[src/rtl/multi_conv_pulse.sv]
// ---------------------------------------------------------------------------
// multi_conv_pulse
//
// Purpose:
//   Drives NCH converters with one shared start-of-conversion strobe and waits
//   for every channel to report end-of-conversion. The NCH samples are then
//   reduced to a single W-bit value (mean, max or min, chosen by mode at the
//   capture edge). That value is emitted as a pulse on out lasting exactly
//   that many clock cycles. A programmable low gap follows before the next
//   conversion starts.
//
// Parameters:
//   NCH  number of converter channels (power of 2, 2..16)
//   W    sample / result width (4..16)
//   GAP  low cycles on out after a pulse before soc rises again (0 allowed)
//
// Ports:
//   clock   in   1      system clock, rising-edge active
//   reset   in   1      asynchronous active-high reset
//   soc     out  1      start-of-conversion shared by all channels
//   eoc     in   NCH    end-of-conversion, bit i = channel i
//   x       in   NCH*W  packed samples, channel i at x[i*W +: W]
//   mode    in   2      00 mean, 01 max, 10 min, 11 mean
//   out     out  1      output pulse, high for result cycles
//   result  out  W      last computed result, held until next capture
//   valid   out  1      one-cycle strobe when result updates
// ---------------------------------------------------------------------------
module multi_conv_pulse #(
    parameter int NCH = 4,
    parameter int W   = 8,
    parameter int GAP = 2
) (
    input  logic             clock,
    input  logic             reset,
    output logic             soc,
    input  logic [NCH-1:0]   eoc,
    input  logic [NCH*W-1:0] x,
    input  logic [1:0]       mode,
    output logic             out,
    output logic [W-1:0]     result,
    output logic             valid
);

    localparam int LG = $clog2(NCH);
    localparam int SW = W + LG;
    // Wide enough to hold GAP itself; never narrower than one bit.
    localparam int GW = $clog2(GAP + 2);

    typedef enum logic [2:0] {
        S_START,
        S_CONV,
        S_EVAL,
        S_PULSE,
        S_GAP
    } state_t;

    state_t          state;
    state_t          next_state;
    logic [W-1:0]    pulse_cnt;
    logic [W-1:0]    next_pulse_cnt;
    logic [GW-1:0]   gap_cnt;
    logic [GW-1:0]   next_gap_cnt;
    logic            capture;
    logic [W-1:0]    calc;
    logic [SW-1:0]   sum;
    logic [W-1:0]    max_val;
    logic [W-1:0]    min_val;
    logic [W-1:0]    sample;

    // Reduction of the live sample bus. Only sampled into result on the
    // capture edge, so earlier changes to x or mode have no effect.
    // The accumulator carries LG extra bits so the sum can never overflow.
    always_comb begin
        sum     = '0;
        max_val = '0;
        min_val = '1;
        sample  = '0;
        calc    = '0;
        for (int i = 0; i < NCH; i++) begin
            sample = x[i*W +: W];
            sum    = sum + SW'(sample);
            if (sample > max_val) begin
                max_val = sample;
            end
            if (sample < min_val) begin
                min_val = sample;
            end
        end
        case (mode)
            2'b01:   calc = max_val;
            2'b10:   calc = min_val;
            default: calc = sum[SW-1:LG];
        endcase
    end

    // Next-state logic. START only hands over to CONV once soc has actually
    // been high for a cycle, so soc is never skipped even if eoc is already
    // low. Leaving START requires eoc all low, which also guarantees that a
    // capture can never happen on the START-to-CONV edge.
    always_comb begin
        next_state     = state;
        next_pulse_cnt = pulse_cnt;
        next_gap_cnt   = gap_cnt;
        capture        = 1'b0;
        case (state)
            S_START: begin
                if (soc && (eoc == '0)) begin
                    next_state = S_CONV;
                end
            end
            S_CONV: begin
                if (&eoc) begin
                    capture    = 1'b1;
                    next_state = S_EVAL;
                end
            end
            S_EVAL: begin
                if (result != '0) begin
                    next_state     = S_PULSE;
                    next_pulse_cnt = result;
                end else if (GAP == 0) begin
                    next_state = S_START;
                end else begin
                    next_state   = S_GAP;
                    next_gap_cnt = GW'(GAP);
                end
            end
            S_PULSE: begin
                // The counter holds the number of high cycles still owed,
                // including the current one.
                if (pulse_cnt == W'(1)) begin
                    if (GAP == 0) begin
                        next_state = S_START;
                    end else begin
                        next_state   = S_GAP;
                        next_gap_cnt = GW'(GAP);
                    end
                end else begin
                    next_pulse_cnt = pulse_cnt - W'(1);
                end
            end
            S_GAP: begin
                if (gap_cnt == GW'(1)) begin
                    next_state = S_START;
                end else begin
                    next_gap_cnt = gap_cnt - GW'(1);
                end
            end
            default: begin
                next_state = S_START;
            end
        endcase
    end

    // State and registered outputs. Outputs are derived from the state being
    // entered so they line up with the state they describe. Reset keeps soc
    // low; it rises on the first edge after release.
    always_ff @(posedge clock or posedge reset) begin
        if (reset) begin
            state     <= S_START;
            pulse_cnt <= '0;
            gap_cnt   <= '0;
            soc       <= 1'b0;
            out       <= 1'b0;
            valid     <= 1'b0;
            result    <= '0;
        end else begin
            state     <= next_state;
            pulse_cnt <= next_pulse_cnt;
            gap_cnt   <= next_gap_cnt;
            soc       <= (next_state == S_START);
            out       <= (next_state == S_PULSE);
            valid     <= (next_state == S_EVAL);
            if (capture) begin
                result <= calc;
            end
        end
    end

endmodule

[config.mk]
export PLATFORM = asap7
export DESIGN_NAME = multi_conv_pulse
export DESIGN_NICKNAME = d
export VERILOG_FILES = /design/src/rtl/multi_conv_pulse.sv
export SDC_FILE = /design/constraint.sdc
export NUM_CORES = 1
export LEC_CHECK = 0
export ABC_AREA = 1
export BUFFER_PORTS_ARGS = -buffer_cell BUFx3_ASAP7_75t_R
export CORE_UTILIZATION = 30
export CORNER = TC
export DETAILED_ROUTE_END_ITERATION = 12
export GPL_TIMING_DRIVEN = 1
export HOLD_SLACK_MARGIN = 2.0
export PLACE_DENSITY = 0.48
export SETUP_SLACK_MARGIN = 5.0
export SYNTH_ARGS = -nofsm -noshare
export SYNTH_HDL_FRONTEND = slang
export SYNTH_SLANG_ARGS = --single-unit
[constraint.sdc]
# times in ps, capacitances in fF
create_clock -name clock -period 782 [get_ports clock]
set_input_delay 78.2 -clock clock [delete_from_list [all_inputs] [get_ports clock]]
set_output_delay 78.2 -clock clock [all_outputs]
set_load 2 [all_outputs]
==> results of run 1 <==
## Yosys cell counts, types with 2 or more instances
library cell / count
XNOR2x2: 7
BUFx3: 7
AO21x1: 19
NAND3x1: 12
NOR3x1: 9
BUFx4f: 3
AND4x1: 5
OA21x2: 4
OAI22x1: 3
AO22x1: 2
OR4x1: 4
FAx1: 21
AND2x2: 17
NAND2x1: 108
NOR2x1: 109
INVx2: 7
BUFx2: 12
AOI211x1: 2
AOI21x1: 113
AND5x1: 2
NAND3x2: 3
NAND2x2: 4
AND3x1: 11
XNOR2x1: 2
XOR2x2: 14
DFFASRHQNx1: 24
AO32x1: 3
INVx1: 115
OA211x2: 3
OAI21x1: 76
## layout make-up
type	instances	area share, %
clock buffers	4	0.554
inverters	123	6.35
multi-input cells	560	71.6
flip-flops and latches	24	10.5
well taps	118	3.97
tie cells	24	1.21
repair buffers	57	5.81
## cells by family (layout without fill, tap and decap cells)
kind of cell,after synthesis,in the layout,synth area share (%)
buf+inv,147,184,9.65
xor+xnor,23,23,4.71
fa+ha+maj,21,21,5.43
compound gates,228,228,33.3
other cells,1,24,0.0554
simple gates,288,288,35.3
flops,24,24,11.5
## flip-flops by register name, summed over array words and instances, names as in the netlist
signal	count
valid	1
pulse_cnt	8
out	1
soc	1
result	8
gap_cnt	2
state	3
## worst paths after layout
check | start | to | cells after the start
max in group asynchronous | reset | out$_DFF_PP0_ | 2
min in group asynchronous | reset | pulse_cnt[0]$_DFFE_PP0P_ | 2
hold / removal | pulse_cnt[4]$_DFFE_PP0P_ | pulse_cnt[4]$_DFFE_PP0P_ | 1
setup reg to reg | state[0]$_DFF_PP0_ | soc$_DFF_PP0_ | 8
setup / recovery | x[3] | result[3]$_DFFE_PP0P_ | 22
hold reg to reg | pulse_cnt[4]$_DFFE_PP0P_ | pulse_cnt[4]$_DFFE_PP0P_ | 1
## cells in the final DEF (no fill, tap or decap), types with 14 or more instances in the layout
cell type	count
TIEHIx1	24
OAI21x1	76
AOI21x1	113
DFFASRHQNx1	24
NAND2x1	108
AO21x1	19
AND2x2	17
INVx1	115
BUFx3	56
XOR2x2	14
FAx1	21
NOR2x1	109
## per-layer routing
| layer | up-vias | GRT usage, % | routed length, µm | share of wire [%] |
|---|---|---|---|---|
| M5 | 0 | 0.727 | 26 | 1.5 |
| M6 | 0 | 0 | 0 | 0 |
| M2 | 3241 | 16.3 | 753 | 42 |
| M7 | - | 0 | 0 | 0 |
| M4 | 28 | 0.798 | 77 | 4.3 |
| M1 | 2409 | - | - | - |
| M3 | 159 | 14.3 | 921 | 52 |
## power by group through the flow
stage | Sequential (mW) | Combinational, mW | Clock [mW]
finish | 0.0753 | 0.254 | 0.0220
global route | 0.0767 | 0.269 | 0.0238
CTS | 0.0756 | 0.257 | 0.0226
detailed placement | 0.0765 | 0.257 | 0
global placement | 0.0769 | 0.256 | 0
floorplan | 0.0735 | 0.215 | 0
## per-stage QoR
stage | instance area (µm²) | hold slack, ps | cells | total power, mW
final | 86.8 | 61.2 | 910 | 0.352
after global routing | 86.8 | 66.2 | 910 | 0.370
after CTS | 86.8 | 62.0 | 910 | 0.355
after detailed placement | 86.3 | 62.1 | 906 | 0.334
after global placement | 86.3 | 61.3 | 906 | 0.333
after floorplan | 79.9 | 57.8 | 755 | 0.288
## critical path, cell delays in order
cell and delay [ps]:
BUFx3 21, INVx1 34, NOR2x1 21, OAI21x1 16, AOI21x1 15, OAI21x1 79, NOR2x1 51, OAI21x1 25
NAND2x1 13, NAND2x1 19, NOR2x1 20, NAND2x2 43, BUFx3 44, NAND3x1 22, AOI21x1 23, NOR2x1 16
NAND2x1 19, NOR2x1 22, AOI21x1 53, NOR3x1 27, OAI21x1 17, AOI21x1 11
==> results.sh, run 1 <==
export IMPL_dp_hpwl_um=1590
export IMPL_synth_area_top_cells="AOI21x1 17%, NOR2x1 12%, NAND2x1 12%"
export IMPL_portBuffers=50
export IMPL_ioPinCount=51
export IMPL_syn2layout_area_growth_pct=9.98
export IMPL_relSlewSlack_pct=38.3
export IMPL_min_path_type="reg -> reg"
export IMPL_nets=854
export IMPL_synth_ff_type="DFFASRHQNx1"
export IMPL_postCtsSetupRepairBufs=0
export IMPL_synth_top_area_cell="AOI21x1"
export IMPL_setup_tns_ps=0
export IMPL_yosysSeqAreaShare_pct=11.5
export IMPL_reg2reg_slack_ps=362
export IMPL_fillers=1342
export IMPL_max_freq_ghz=1.53
export IMPL_yosys_warnings=1
export IMPL_irDropWorstVdd_mv=1.82
export IMPL_status="completed"
export IMPL_slew_viol_final=0
export IMPL_routedWlPerCell_um=1.95
export IMPL_die_area_um2=332
export IMPL_p_sw_uw=183
export IMPL_grt_max_degree=25
export IMPL_drive_gt1_share_pct=15.7
export IMPL_post_route_period_util_pct=83.7
export IMPL_die_h_um=18.2
export IMPL_switching_share_pct=52.1
export IMPL_cts_tree="built"
export IMPL_first_pass_iters=3
export IMPL_drc=0
export IMPL_start_util_pct=30.7
export IMPL_power_density_nw_per_um2=4050
export IMPL_p_comb_share_pct=72.3
export IMPL_fin_util_pct=33.7
export IMPL_async_flop_share_pct=100
export IMPL_ys_ff_latch=24
export IMPL_rsz0062_at_grt="false"
export IMPL_synth_distinct_cells=41
export IMPL_cts_hold_buf=0
export IMPL_skew_ps=3.28
export IMPL_vias_per_cell=6.41
export IMPL_drt_iter0_drc=59
export IMPL_grt_usage_pct=6.65
export IMPL_drt_antenna_violating_nets=0
export IMPL_fin_crit_ps=655
export IMPL_grt_pass1_wl_um=2840
export IMPL_root_buffer="BUFx4"
export IMPL_pwr_share_clk_pct=6.2
export IMPL_path_max_fanout=15
export IMPL_globalplace_congestion=0.543
export IMPL_htreeDepth=1
export IMPL_rows=59
export IMPL_syn_cell_area_um2=78.9
export IMPL_required_ps=830
export IMPL_place_ws_ps=65.2
export IMPL_grt_pass1_vias=5546
export IMPL_synth_top_area_share_pct=16.7
export IMPL_p_leak_nw=55.1
export IMPL_core_um2=257
export IMPL_die_w_um=18.2
export IMPL_worst_pin_slew_ps=197
export IMPL_ctsLongestPathBuffers=2
export IMPL_crit_path_end_kind="flip-flop"
export IMPL_start_kind="input pin"
export IMPL_setup_viol=0
export IMPL_clkTransAtPathRegs_ps=24
export IMPL_insertion_delay_ps=54
export IMPL_post_route_worst_setup_slack_ps=127
export IMPL_path_class="in -> reg"
export IMPL_seqPwrFrac_pct=21.4
export IMPL_clkSinkCount=24
export IMPL_post_cts_resized=0
export IMPL_syn_area_per_cell_um2=0.108
export IMPL_hold_viol=0
export IMPL_multiInputGateArea_um2=62.2
export IMPL_netlist_instances=732
export IMPL_grt_overflow=0
export IMPL_cts_buffers=3
export IMPL_seqCellArea_um2=9.10
export IMPL_cap_viol_max_count=0
export IMPL_vias=5837
export IMPL_routed_wirelength_um=1780
export IMPL_cp_arrival_ps=703
export IMPL_p_int_uw=168
export IMPL_antennaDiodeCount=0
(Power assumes the default switching activity.)
==> run 2, diff against run 1 <==
- clock period: 782 -> 610 ps (I/O delays scaled with it)
==> results.sh, run 2 (synthesized netlist as in run 1, its figures left out) <==
export IMPL_p_leak_nw=59.4
export IMPL_final_cell_area_um2=90.0
export IMPL_postCtsSetupRepairBufs=0
export IMPL_start_util_pct=30.7
export IMPL_vias=5954
export IMPL_skew_ps=4.08
export IMPL_post_route_period_util_pct=89.5
export IMPL_crit_path_end_kind="flip-flop"
export IMPL_critPathBufInv=5
export IMPL_nets=888
export IMPL_slew_viol_final=0
export IMPL_fin_hold_ws_ps=50.5
export IMPL_relSlewSlack_pct=37.2
export IMPL_grt_usage_pct=6.67
export IMPL_setup_viol=0
export IMPL_cts_tree="built"
export IMPL_path_class="in -> reg"
export IMPL_vias_per_cell=6.31
export IMPL_largest_registers="pulse_cnt x8, result x8, state x3"
export IMPL_clkTransAtPathRegs_ps=26
export IMPL_die_h_um=18.2
export IMPL_grt_pass1_wl_um=2870
export IMPL_place_ws_ps=-1.22
export IMPL_grt_overflow=0
export IMPL_fillers=1369
export IMPL_antennaDiodeCount=0
export IMPL_ioPinCount=51
export IMPL_hold_viol=0
export IMPL_syn2layout_area_growth_pct=14.0
export IMPL_routedWlPerCell_um=1.88
export IMPL_setup_tns_ps=0
export IMPL_reg2reg_slack_ps=193
export IMPL_cp_slowest_stage_delay_ps=35
export IMPL_path_cells="BUFx3, XNOR2x1, NAND2x1, NOR2x2, NAND2x1, BUFx3, AOI21x1, OAI21x1, INVx1, OAI21x1, AOI21x1, OAI21x1, BUFx6f, NAND3x1, AOI21x1, NOR2x1, NAND2x1, INVx1, NAND2x1, OAI21x1, AOI21x1, OAI21x1, AOI21x1"
export IMPL_grt_pass1_vias=5752
export IMPL_mostFrequentLayoutCells="113 x INVx1, 113 x AOI21x1, 108 x NOR2x1, 108 x NAND2x1, 85 x BUFx3"
export IMPL_globalplace_congestion=0.561
export IMPL_place_area_um2=89.7
export IMPL_cp_slowest_cell="BUFx6f"
export IMPL_routed_wirelength_um=1770
export IMPL_cp_arrival_ps=583
export IMPL_cp_top_family="compound AO/OA/AOI/OAI gates"
export IMPL_rsz0062_at_grt="false"
export IMPL_grt_max_degree=25
export IMPL_power_density_nw_per_um2=5070
export IMPL_cts_buffers=3
export IMPL_die_w_um=18.2
export IMPL_fin_crit_ps=546
export IMPL_die_area_um2=332
export IMPL_drive_gt1_share_pct=19.4
export IMPL_rows=59
export IMPL_ctsLongestPathBuffers=2
export IMPL_start_kind="input pin"
export IMPL_max_freq_ghz=1.83
export IMPL_root_buffer="BUFx4"
export IMPL_irDropWorstVdd_mv=2.60
export IMPL_portBuffers=50
export IMPL_clkSinkCount=24
export IMPL_drt_iter0_drc=80
export IMPL_worst_pin_slew_ps=201
export IMPL_drc=0
export IMPL_htreeDepth=1
export IMPL_dp_hpwl_um=1590
export IMPL_min_path_type="in -> async"
export IMPL_path_max_fanout=14
export IMPL_post_route_worst_setup_slack_ps=63.8
export IMPL_post_cts_resized=0
export IMPL_insertion_delay_ps=54
export IMPL_drt_antenna_violating_nets=0
export IMPL_required_ps=647
export IMPL_cap_viol_max_count=0
export IMPL_core_um2=257
export IMPL_first_pass_iters=4
export IMPL_status="completed"
export IMPL_cts_hold_buf=0
[run 2: changes by cell type in the layout (fill, tap and decap cells not counted)]
cell    previous run  this run
INVx2              7         9
INVx1            115       113
BUFx3             56        85
BUFx8              1         0
BUFx6f             1         6
NOR2x1           109       108
NOR2x2             1         2
[run 2: through the flow]
stage	power (mW)	util [%]	std cells
finish	0.456	35.0	943
floorplan	0.371	-	755
CTS	0.460	35.0	943
global placement	0.438	34.9	940
detailed placement	0.438	34.9	940
global route	0.479	35.0	943
[run 2: metal layers]
metal / up-vias / global-route usage (%) / wire [µm]
M7: - / 0 / 0
M6: 0 / 0 / 0
M5: 0 / 0.677 / 27
M4: 30 / 0.679 / 72
M3: 154 / 14.4 / 910
M2: 3295 / 16.4 / 759
M1: 2475 / - / -
[run 2: worst reg2reg max path: cells and delay by family (launching register included)]
kind,cells,stage delay (ps)
AOI/OAI and AO/OA,1,41
buffers and inverters,2,80
DFF,1,78
and+or+nand+nor,5,203
[run 2: layout make-up]
type | instances | area (µm²) | area share (%)
clock buffer | 3 | 0.306 | 0.340
inverter | 123 | 5.54 | 6.16
multi-input combinational | 560 | 62.2 | 69.2
sequential | 24 | 9.10 | 10.1
tap | 118 | 3.44 | 3.82
tie | 24 | 1.05 | 1.17
timing repair buffer | 91 | 8.31 | 9.24
[run 2: where the power goes]
group          switching [mW]  internal (mW)
combinational           0.203          0.134
clock                  0.0133        0.00902
sequential             0.0208         0.0757
total                   0.237          0.219
[run 2: final timing paths]
path	cells after the start	from	end
setup / recovery	23	x[15]	result[0]$_DFFE_PP0P_
setup reg to reg	8	state[0]$_DFF_PP0_	soc$_DFF_PP0_
hold reg to reg	1	pulse_cnt[4]$_DFFE_PP0P_	pulse_cnt[4]$_DFFE_PP0P_
max in group asynchronous	2	reset	result[6]$_DFFE_PP0P_
min in group clock	1	pulse_cnt[4]$_DFFE_PP0P_	pulse_cnt[4]$_DFFE_PP0P_
hold / removal	2	reset	pulse_cnt[5]$_DFFE_PP0P_
